### config.mk
export PLATFORM = ihp-sg13g2
export DESIGN_NAME = fft_bin_sequencer
export DESIGN_NICKNAME = d
export VERILOG_FILES = /design/src/rtl/fft_bin_sequencer.sv
export SDC_FILE = /design/constraint.sdc
export NUM_CORES = 1
export LEC_CHECK = 0
export ABC_AREA = 1
export BUFFER_PORTS_ARGS = -buffer_cell sg13g2_buf_4
export CAP_MARGIN = 20
export CORE_MARGIN = 20
export CORE_UTILIZATION = 50
export CTS_CLUSTER_SIZE = 8
export DETAILED_ROUTE_END_ITERATION = 10
export GPL_ROUTABILITY_DRIVEN = 0
export PLACE_DENSITY = 0.75
export SETUP_SLACK_MARGIN = 0.2
export SLEW_MARGIN = 10
export SYNTH_ARGS = -nofsm -noshare
export SYNTH_HDL_FRONTEND = slang
export SYNTH_SLANG_ARGS = --single-unit
### constraint.sdc
create_clock -name clk -period 1.2 [get_ports clk]
set_input_delay 0.12 -clock clk [delete_from_list [all_inputs] [get_ports clk]]
set_output_delay 0.12 -clock clk [all_outputs]
set_load 0.1 [all_outputs]
### src/rtl/fft_bin_sequencer.sv
// Walks the dit_fft bin select through 0..7, waits a settle time per bin,
// captures the core outputs and hands each bin downstream as one beat.
module fft_bin_sequencer #(
   parameter int SETTLE = 2,
   parameter int W      = 12
) (
   input  logic         clk,
   input  logic         rst,
   input  logic         start,
   output logic [2:0]   sel,
   input  logic [W-1:0] fft_yr,
   input  logic [W-1:0] fft_yi,
   output logic         out_valid,
   input  logic         out_ready,
   output logic [W-1:0] out_re,
   output logic [W-1:0] out_im,
   output logic [2:0]   out_idx,
   output logic         busy,
   output logic         done,
   output logic [1:0]   dbg_state
);

   typedef enum logic [1:0] {
      ST_IDLE   = 2'd0,
      ST_SETTLE = 2'd1,
      ST_HOLD   = 2'd2,
      ST_DONE   = 2'd3
   } state_t;

   localparam logic [3:0] LP_CNT_LAST = 4'(SETTLE - 1);

   state_t         r_state;
   logic [3:0]     r_cnt;
   logic [2:0]     r_sel;
   logic           r_valid;
   logic [W-1:0]   r_re;
   logic [W-1:0]   r_im;
   logic [2:0]     r_idx;
   logic           r_busy;
   logic           r_done;

   // Output beat: transfers at an edge where out_valid && out_ready; while
   // out_valid is high and out_ready low, the beat and sel are held unchanged.
   always_ff @(posedge clk) begin
      if (rst) begin
         r_state <= ST_IDLE;
         r_cnt   <= 4'd0;
         r_sel   <= 3'd0;
         r_valid <= 1'b0;
         r_re    <= '0;
         r_im    <= '0;
         r_idx   <= 3'd0;
         r_busy  <= 1'b0;
         r_done  <= 1'b0;
      end else begin
         case (r_state)
            ST_IDLE: begin
               r_done <= 1'b0;
               if (start) begin
                  r_sel   <= 3'd0;
                  r_cnt   <= 4'd0;
                  r_busy  <= 1'b1;
                  r_state <= ST_SETTLE;
               end
            end
            ST_SETTLE: begin
               r_cnt <= r_cnt + 4'd1;
               // sel has been stable for SETTLE edges here; sample the core.
               if (r_cnt == LP_CNT_LAST) begin
                  r_re    <= fft_yr;
                  r_im    <= fft_yi;
                  r_idx   <= r_sel;
                  r_valid <= 1'b1;
                  r_state <= ST_HOLD;
               end
            end
            ST_HOLD: begin
               if (out_ready) begin
                  r_valid <= 1'b0;
                  if (r_sel == 3'd7) begin
                     r_done  <= 1'b1;
                     r_state <= ST_DONE;
                  end else begin
                     r_sel   <= r_sel + 3'd1;
                     r_cnt   <= 4'd0;
                     r_state <= ST_SETTLE;
                  end
               end
            end
            ST_DONE: begin
               r_done  <= 1'b0;
               r_busy  <= 1'b0;
               r_state <= ST_IDLE;
            end
            default: begin
               r_state <= ST_IDLE;
            end
         endcase
      end
   end

   assign sel       = r_sel;
   assign out_valid = r_valid;
   assign out_re    = r_re;
   assign out_im    = r_im;
   assign out_idx   = r_idx;
   assign busy      = r_busy;
   assign done      = r_done;
   assign dbg_state = r_state;

endmodule
==> results of run 1 <==
==> state kept, by name, indices dropped and copies added, names as in the netlist <==
| register | count |
|---|---|
| busy | 1 |
| dbg_state | 2 |
| done | 1 |
| out_idx | 3 |
| out_im | 12 |
| out_re | 12 |
| out_valid | 1 |
| r_cnt | 4 |
| sel | 3 |
==> metrics by stage <==
| step | area, sq um | utilization | total power [mW] |
|---|---|---|---|
| 6_report | 5073 | 0.7608 | 3.254 |
| 5_1_grt | 5073 | 0.7608 | 3.365 |
| 4_1_cts | 4953 | 0.7429 | 3.251 |
| 3_5_place_dp | 4648 | 0.6971 | 2.592 |
| 3_3_place_gp | 4648 | 0.6971 | 2.584 |
| 2_1_floorplan | 3850 | - | 2.413 |
==> what timing repair did <==
action	CTS	global route
hold endpoints to repair	0	0
resized for setup	15	20
setup buffers	7	5
setup endpoints to repair	26	34
pin swaps	3	5
==> power by group through the flow <==
stage / registers (mW) / logic, mW / clock network [mW]
after global placement: 1.94 / 0.643 / 0
after CTS: 1.92 / 0.679 / 0.652
after detailed placement: 1.94 / 0.649 / 0
after floorplan: 2.20 / 0.217 / 0
final: 1.92 / 0.699 / 0.634
after global routing: 1.93 / 0.741 / 0.698
==> layer usage <==
layer / GRT usage / up-vias / share of wire
Metal5: 0 / - / 0
Metal4: 0 / 0 / 0.0085
Metal3: 0.1028 / 19 / 0.44
Metal2: 0.1618 / 669 / 0.55
Metal1: - / 895 / -
==> cell type report <==
type	count	area (sq um)	area share
Tie cell	39	283.0	0.05579
Multi-Input combinational cell	141	1435	0.2829
Sequential cell	39	1927	0.3798
Clock buffer	15	174.2	0.03433
Timing Repair Buffer	86	1170	0.2307
Inverter	10	78.02	0.01538
Clock inverter	1	5.443	0.001073
==> cells in the mapped netlist (all sizes together) <==
| cell | n |
|---|---|
| nand3 | 9 |
| nand2 | 19 |
| nand2b | 2 |
| a21oi | 8 |
| nor2b | 1 |
| tiehi | 1 |
| nor2 | 66 |
| dfrbpq | 39 |
| xnor2 | 1 |
| nor4 | 1 |
| o21ai | 3 |
| inv | 10 |
| buf | 9 |
| nor3 | 31 |
==> final timing paths <==
kind                          startpoint                     end  slack (ns)  cells past startpoint
setup / recovery   r_cnt[1]$_SDFFE_PP0P_  out_re[2]$_SDFFE_PP0P_        0.22                      6
hold reg to reg   out_re[1]$_SDFFE_PP0P_  out_re[1]$_SDFFE_PP0P_        0.31                      2
setup reg to reg   r_cnt[1]$_SDFFE_PP0P_  out_re[2]$_SDFFE_PP0P_        0.22                      6
hold / removal                       rst     sel[1]$_SDFFE_PP0P_        0.06                      2
==> kinds of logic after synthesis <==
kind of cell	Yosys count	synth area share
DFF	39	0.5367
buffers and inverters	19	0.07492
xor gates and xnor gates	1	0.004077
AOI/OAI and AO/OA	11	0.02803
and+or+nand+nor	129	0.3542
other	1	0.002039
==> worst max-delay path: stages, from the launching register on <==
cell	delay, ns
dfrbpq_2	0.21
nor4_2	0.17
nand2_2	0.16
inv_4	0.08
buf_8	0.10
nor2_2	0.03
nor3_2	0.10
==> metrics.txt, run 1 <==
outcome=finished, final reports clean; Final Cycle Share=0.8190; routed wire length per instance=21.57 microns; critical path data arrival time=1.07 ns; CTS buffer count=9; pins over their fanout limit=0; htree depth=3; n_diodes=0; I/O pin cnt=63; Area Growth Syn to Fin=42.51%; Switching Power=0.8202 mW; CTS tree=built; fin crit period=0.9828 ns; Core ar.=6668 sq um; Die Y=124.4 microns; die width=124.4 microns; Post-CTS Hold Buffers=0; n_taps=0; share of layout cells above drive strength 1=0.4592; maximum clock path buffer count=2; Worst Hold Class=in -> reg; port buffer count=62; Int Power=2.434 mW; Clk Latency, worst-skew pair=0.22 ns; peak supply drop=0.005480 V; most frequent cells in the layout=72 x buf_4, 39 x tiehi, 38 x nor2_1; largest net degree at the start of global routing=9; vias in the first global route=1716; fin cells=331; CTS sink cnt=39; total global routing overflow=0; worst slew pin tran=0.2467 ns; Pre-Repair DR Iteration Count=4; PnR worst setup slack=0.2172 ns; CP endpoint kind=flop; MaxCap Viol Count=0; Hold Violations, Final=0; fin. max-slew vios=0; syn_area_per_cell=17.80 sq um; Ys Warns=1; Setup-failing EPs final=0; Switching Share=0.2521; Layout fillers=297; register bit total from synthesis=39; DRT iter0 DRCs=42; top cells by area, synth=dfrbpq_1 54%, nor3_2 9.2%, nor2_1 9.0%; routed via count=1583; Routed Wire Length=7139 microns; Rel. slew slack=0.9016; power per cell area=641.4 nW/um^2; # rows=21; Metal3 Wirelength=3172 microns; die area=15470 sq um; clock transition at the registers of the reported paths=0.04 ns; WHS=0.06081 ns; Post-Synthesis Cells=200; Combinational Power Share=0.215; Initial Util=0.5339; Synth cell types=22; DRC=0; Antenna Nets Post-Route=0; first-pass GRT wire length=10990 microns; initial antenna violation count=0; clock power share=0.195; critical path required time=1.29 ns; startpoint types=flop; share of the synthesized area in the top cell type=0.5367; static leakage=137.3 nW; nets@finish=354; Crit Path Max Fanout=8; commonest non-fill, non-tap cell in the layout=buf_4; post-synthesis cell area=3560 sq um; Seq/Total Area, Yosys=0.5367; Yosys top cell by area=dfrbpq_1; detail-routed via count per cell=4.782; gr usage total=0.06434; dpl ws=0.1058 ns; Flop pwr share=0.590; Worst Skew=0.004656 ns; HPWL Detailed=5591 microns; Metal4 routed WL=61 microns; placed cell count=303; Total Neg Setup Slack=0 ns; CP Class=reg -> reg; WL Metal2=3905 microns; RSZ-0062 raised after global routing=yes; Highest Clock Rate=1.017 GHz; Root Buffer=buf_4
Note: power is estimated with default switching activity, not from simulation.
==> run 2, diff against run 1 <==
--- a/config.mk
+++ b/config.mk
@@ -9,11 +9,11 @@
 export BUFFER_PORTS_ARGS = -buffer_cell sg13g2_buf_4
 export CAP_MARGIN = 20
 export CORE_MARGIN = 20
-export CORE_UTILIZATION = 50
+export CORE_UTILIZATION = 47
 export CTS_CLUSTER_SIZE = 8
 export DETAILED_ROUTE_END_ITERATION = 10
 export GPL_ROUTABILITY_DRIVEN = 0
-export PLACE_DENSITY = 0.75
+export PLACE_DENSITY = 0.74
 export SETUP_SLACK_MARGIN = 0.2
 export SLEW_MARGIN = 10
 export SYNTH_ARGS = -nofsm -noshare
==> constraint.sdc (replaced) <==
create_clock -name clk -period 0.85 [get_ports clk]
set_input_delay 0.085 -clock clk [delete_from_list [all_inputs] [get_ports clk]]
set_output_delay 0.085 -clock clk [all_outputs]
set_load 0.1 [all_outputs]
==> metrics.txt, run 2 (same netlist as run 1, synthesis figures left out) <==
fin. max-slew vios=0 (unchanged); critical path required time=0.95 ns (-0.34 ns); Crit Path Max Fanout=5 (-3); startpoint types=flop; Total Neg Setup Slack=-4.582 ns (-4.582 ns); outcome=complete, but fails checks; Highest Clock Rate=0.9450 GHz (-7.1%); Hold Violations, Final=0 (unchanged); clock transition at the registers of the reported paths=0.05 ns (about the same); Worst Skew=0.007211 ns (+0.002555 ns); CP cell instances=inv_8, nand3_1, nand2_2, nor2_2, buf_1, nand3_1, a21oi_1; CTS buffer count=9 (unchanged); routed wire length per instance=30.36 microns (+41%); most frequent cells in the layout=55 x buf_1, 43 x nor2_2, 39 x tiehi; CP Class=reg -> reg; Root Buffer=buf_4; Final Instance Area=6733 sq um (+33%); dpl ws=-0.06908 ns (-0.1749 ns); HPWL Detailed=5761 microns (+3.0%); failing checks=setup timing; static leakage=135.7 nW (-1.2%); nets@finish=404 (+14%); port buffer count=62 (unchanged); total global routing overflow=0 (unchanged); I/O pin cnt=63 (unchanged); Pre-Repair DR Iteration Count=4 (unchanged); Core ar.=7185 sq um (+7.8%); MaxCap Viol Count=0 (unchanged); Cell Area, Placed=4872 sq um (+4.8%); CTS tree=built; DRC=0 (unchanged); die area=16140 sq um (+4.3%); RSZ-0062 raised after global routing=yes; critical path data arrival time=1.16 ns (+0.09 ns); pins over their fanout limit=0 (unchanged); Setup-failing EPs final=38 (+38); Critical Path Slowest Stage Cell=dfrbpq_2; Rel. slew slack=0.8861 (-0.01557); n_diodes=0 (unchanged); CP dominant cell by count=nand3_1; initial antenna violation count=0 (unchanged); share of layout cells above drive strength 1=0.5879 (+0.1287); WHS=0.03579 ns (-0.02502 ns); Layout fillers=127 (-57%); placed cell count=328 (+8.3%); fin crit period=1.058 ns (+0.07536 ns); peak supply drop=0.006339 V (+16%); Antenna Nets Post-Route=0 (unchanged); power per cell area=788.3 nW/um^2 (+23%); PnR worst setup slack=-0.2082 ns (-0.4254 ns); Initial Util=0.4955 (-0.03842); detail-routed via count per cell=5.530 (+16%); slowest stage delay, CP=0.24 ns (+0.03 ns); fin cells=381 (+15%); gr usage total=0.06931 (+0.004970); CP endpoint kind=flop; Final Cycle Share=1.245 (+0.4259); n_taps=0 (unchanged); Routed Wire Length=11570 microns (+62%); Die Y=127.0 microns (+2.1%); CTS sink cnt=39 (unchanged); largest net degree at the start of global routing=9 (unchanged); htree depth=3 (unchanged); Clk Latency, worst-skew pair=0.23 ns (about the same); # rows=22 (+4.8%); die width=127.0 microns (+2.1%); first-pass GRT wire length=12210 microns (+11%); Util after Layout=0.9371 (+0.1763); routed via count=2107 (+33%); Worst Hold Class=in -> reg; maximum clock path buffer count=2 (unchanged); commonest non-fill, non-tap cell in the layout=buf_1; total power draw=5.308 mW (+63%); worst slew pin tran=0.2857 ns (+0.03903 ns); Area Growth Syn to Fin=89.14%; vias in the first global route=1884 (+9.8%); DRT iter0 DRCs=80 (+90%)
[run 2: final cells by class]
| cell class | count | area (sq um) | share of cell area |
|---|---|---|---|
| clock buffer | 15 | 174.2 | 0.02587 |
| clock inverter | 1 | 5.443 | 0.0008084 |
| inverter | 10 | 105.2 | 0.01563 |
| multi-input combinational | 141 | 1562 | 0.2320 |
| sequential | 39 | 1976 | 0.2935 |
| tie | 39 | 283.0 | 0.04204 |
| timing repair buffer | 136 | 2627 | 0.3902 |
[run 2: path summary, 6_finish.rpt]
check | start | endpoint | slack (ns) | cells after the start
worst max-delay path | dbg_state[0]$_SDFFE_PP0P_ | sel[2]$_SDFFE_PP0P_ | -0.21 | 7
worst min-delay path | fft_yi[3] | out_im[3]$_SDFFE_PP0P_ | 0.04 | 3
worst max register to register | dbg_state[0]$_SDFFE_PP0P_ | sel[2]$_SDFFE_PP0P_ | -0.21 | 7
worst min register to register | out_idx[0]$_SDFFE_PP0P_ | out_idx[0]$_SDFFE_PP0P_ | 0.34 | 2
[run 2: report_power, final]
part / total, mW / switching (mW) / internal (mW)
sequential: 2.77 / 0.100 / 2.67
clock: 0.950 / 0.478 / 0.472
combinational: 1.59 / 0.850 / 0.739
total: 5.31 / 1.43 / 3.88
[run 2: what timing repair did]
action	in CTS	in global routing
gates resized for setup	96	78
hold endpoints to repair	0	0
endpoints found under the setup margin	74	74
pin swaps	17	16
hold buffers	0	0
gates cloned	0	0
setup buffers	14	23
[run 2: critical path, delay by kind of cell, from the launching register on]
family / cells / cell delay (ns)
AND/OR/NAND/NOR: 4 / 0.43
flip-flops: 1 / 0.24
buffers and inverters: 2 / 0.16
AO/OA/AOI/OAI: 1 / 0.11
[run 2: routing by layer]
metal   GRT usage  wire length [microns]  part of all wire
Metal5          0                     21            0.0018
Metal3     0.1030                   4618              0.40
Metal4          0                    529             0.046
Metal2     0.1848                   6398              0.55
==> run 3, diff against run 2 <==
--- a/config.mk
+++ b/config.mk
@@ -5,7 +5,6 @@
 export SDC_FILE = /design/constraint.sdc
 export NUM_CORES = 1
 export LEC_CHECK = 0
-export ABC_AREA = 1
 export BUFFER_PORTS_ARGS = -buffer_cell sg13g2_buf_4
 export CAP_MARGIN = 20
 export CORE_MARGIN = 20
==> metrics.txt, run 3 <==
Synth cell types=26 (+18%); fin cells=373 (-2.1%); commonest cells in the netlist=39 x dfrbpq_1, 32 x nand2_1, 30 x nand2_2; die width=127.0 microns (unchanged); startpoint types=flop; fin. max-slew vios=0 (unchanged); HP Start=fft_yi[3]; Pre-Repair DR Iteration Count=4 (unchanged); Crit Path Max Fanout=7 (+2); critical path data arrival time=1.06 ns (-0.10 ns); # rows=22 (unchanged); CP cell instances=nor2b_2, and3_2, buf_8, buf_8, nand2_2, a21oi_2; Top FF cell, synth=dfrbpq_1; CTS tree=built; routed via count=2135 (+1.3%); initial antenna violation count=0 (unchanged); peak supply drop=0.01553 V (+140%); Yosys top cell by area=dfrbpq_1; Ys Warns=1 (unchanged); most common cell in the netlist=dfrbpq_1; outcome=complete, but fails checks; n_diodes=0 (unchanged); nets@finish=399 (-1.2%); CP delay by family, top=simple AND/OR/NAND/NOR gates; HPWL Detailed=5761 microns (about the same); Core ar.=7185 sq um (unchanged); Routed Wire Length=11490 microns (-0.68%); Area Growth Syn to Fin=83.74%; fin crit period=0.9699 ns (-0.08833 ns); power per cell area=637.0 nW/um^2 (-19%); failing checks=setup timing; pins over their fanout limit=0 (unchanged); RSZ-0062 raised after global routing=yes; CTS sink cnt=39 (unchanged); critical path required time=0.94 ns (about the same); detail-routed via count per cell=5.724 (+3.5%); Clk Latency, worst-skew pair=0.23 ns (about the same); Initial Util=0.4955 (unchanged); Worst Hold Class=in -> reg; Antenna Nets Post-Route=0 (unchanged); Seq/Total Area, Yosys=0.5367 (unchanged); Setup-failing EPs final=36 (-5.3%); syn_area_per_cell=17.89 sq um (+0.50%); CP Buf/Inv Count=2 (unchanged); worst slew pin tran=0.2701 ns (-0.01563 ns); CTS buffer count=9 (unchanged); Root Buffer=buf_4; top cells by area, synth=dfrbpq_1 54%, nand2_2 9.2%, a21oi_2 8.2%; I/O pin cnt=63 (unchanged); most frequent cells in the layout=51 x buf_1, 42 x nand2_2, 39 x tiehi, 39 x buf_4, 32 x dfrbpq_2; Final Cycle Share=1.141 (-0.1039); slowest stage delay, CP=0.19 ns (-0.05 ns); placed cell count=321 (-2.1%); gr usage total=0.07008 (+0.0007666); share of layout cells above drive strength 1=0.5657 (-0.02224); first-pass GRT wire length=12290 microns (+0.65%); CP endpoint kind=flop; largest net degree at the start of global routing=9 (unchanged); post-synthesis cell area=3560 sq um (unchanged); Reg2Reg Launch Point=dbg_state[0]$_SDFFE_PP0P_; die area=16140 sq um (unchanged); total power draw=4.167 mW (-21%); Die Y=127.0 microns (unchanged); share of the synthesized area in the top cell type=0.5367 (unchanged); CP dominant cell by count=buf_8; PnR worst setup slack=-0.1199 ns (+0.08833 ns); htree depth=3 (unchanged); Highest Clock Rate=1.031 GHz (+9.1%); CP Class=reg -> reg; Post-Synthesis Cells=199 (-0.50%); n_taps=0 (unchanged); DRC=0 (unchanged); WHS=0.01870 ns (-0.01709 ns); maximum clock path buffer count=2 (unchanged); total global routing overflow=0 (unchanged); static leakage=134.5 nW (-0.82%); Hold Violations, Final=0 (unchanged); Critical Path Slowest Stage Cell=dfrbpq_2; Worst Skew=0.005079 ns (-0.002132 ns); Setup crit start=dbg_state[0]$_SDFFE_PP0P_; routed wire length per instance=30.80 microns (+1.4%); clock transition at the registers of the reported paths=0.05 ns (about the same); register bit total from synthesis=39 (unchanged); vias in the first global route=1878 (-0.32%); Rel. slew slack=0.8923 (+0.006232); MaxCap Viol Count=0 (unchanged); DRT iter0 DRCs=174 (+120%); commonest non-fill, non-tap cell in the layout=buf_1; Post-CTS Hold Buffers=0 (unchanged); port buffer count=62 (unchanged)
[run 3: changes by cell type in the layout (fill, tap and decap cells not counted), moves of 5 or more]
cell and delta:
a21oi_1 +6, a21oi_2 +24, nand2_1 +12, nand2_2 +31, nand3_1 -5, nor2_1 -18, nor2_2 -40, nor3_2 -24
[run 3: worst paths after layout]
| check | endpoint | slack [ns] | cells after the start |
|---|---|---|---|
| max reg2reg | out_im[8]$_SDFFE_PP0P_ | -0.12 | 6 |
| min reg2reg | out_re[11]$_SDFFE_PP0P_ | 0.31 | 2 |
| max | out_im[8]$_SDFFE_PP0P_ | -0.12 | 6 |
| min | out_im[3]$_SDFFE_PP0P_ | 0.02 | 3 |
[run 3: logic make-up after synthesis]
family          synth area share
simple gates              0.2401
compound gates            0.1488
flops                     0.5367
buf+inv                  0.07238
other cells             0.002039
[run 3: area by class of cell]
cell class                      instances  area [sq um]
Timing Repair Buffer                  134          2555
Multi-Input combinational cell        140          1531
Clock buffer                           12         152.4
Clock inverter                          1         5.443
Tie cell                               39         283.0
Inverter                                8         45.36
Fill cell                             178         644.1
Sequential cell                        39          1969
[run 3: what timing repair did]
item                       4_1_cts  5_1_grt
pin swaps                       15       14
setup endpoints to repair       74       74
gates resized for setup         92       43
setup buffers                   14       25
[run 3: routing by layer]
| metal | vias to the layer above | global-route usage | wire length, microns |
|---|---|---|---|
| Metal4 | 0 | 0 | 963 |
| Metal1 | 989 | - | - |
| Metal3 | 135 | 0.09541 | 3992 |
| Metal2 | 1011 | 0.1985 | 6533 |
| Metal5 | - | 0 | 0 |
[run 3: power by group]
| group | total (mW) | switching, mW | internal, mW |
|---|---|---|---|
| Sequential | 2.58 | 0.0329 | 2.55 |
| Combinational | 0.667 | 0.360 | 0.306 |
| Clock | 0.918 | 0.485 | 0.433 |
| Total | 4.17 | 0.878 | 3.29 |
[run 3: worst min-delay path, cell delays in order]
cell and delay [ns]:
buf_4 0.06, nand2_2 0.03, a21oi_2 0.04
[run 3: metrics by stage]
stage	setup slack [ns]	setup TNS, ns	util	area (sq um)
CTS	-0.03875	-0.5285	0.8005	5752
finish	-0.1199	-2.507	0.9104	6541
global placement	-0.02396	-0.3552	0.6848	4921
global route	-0.1807	-4.162	0.9104	6541
floorplan	-0.2910	-7.865	-	3847
detailed placement	-0.06199	-1.134	0.6848	4921
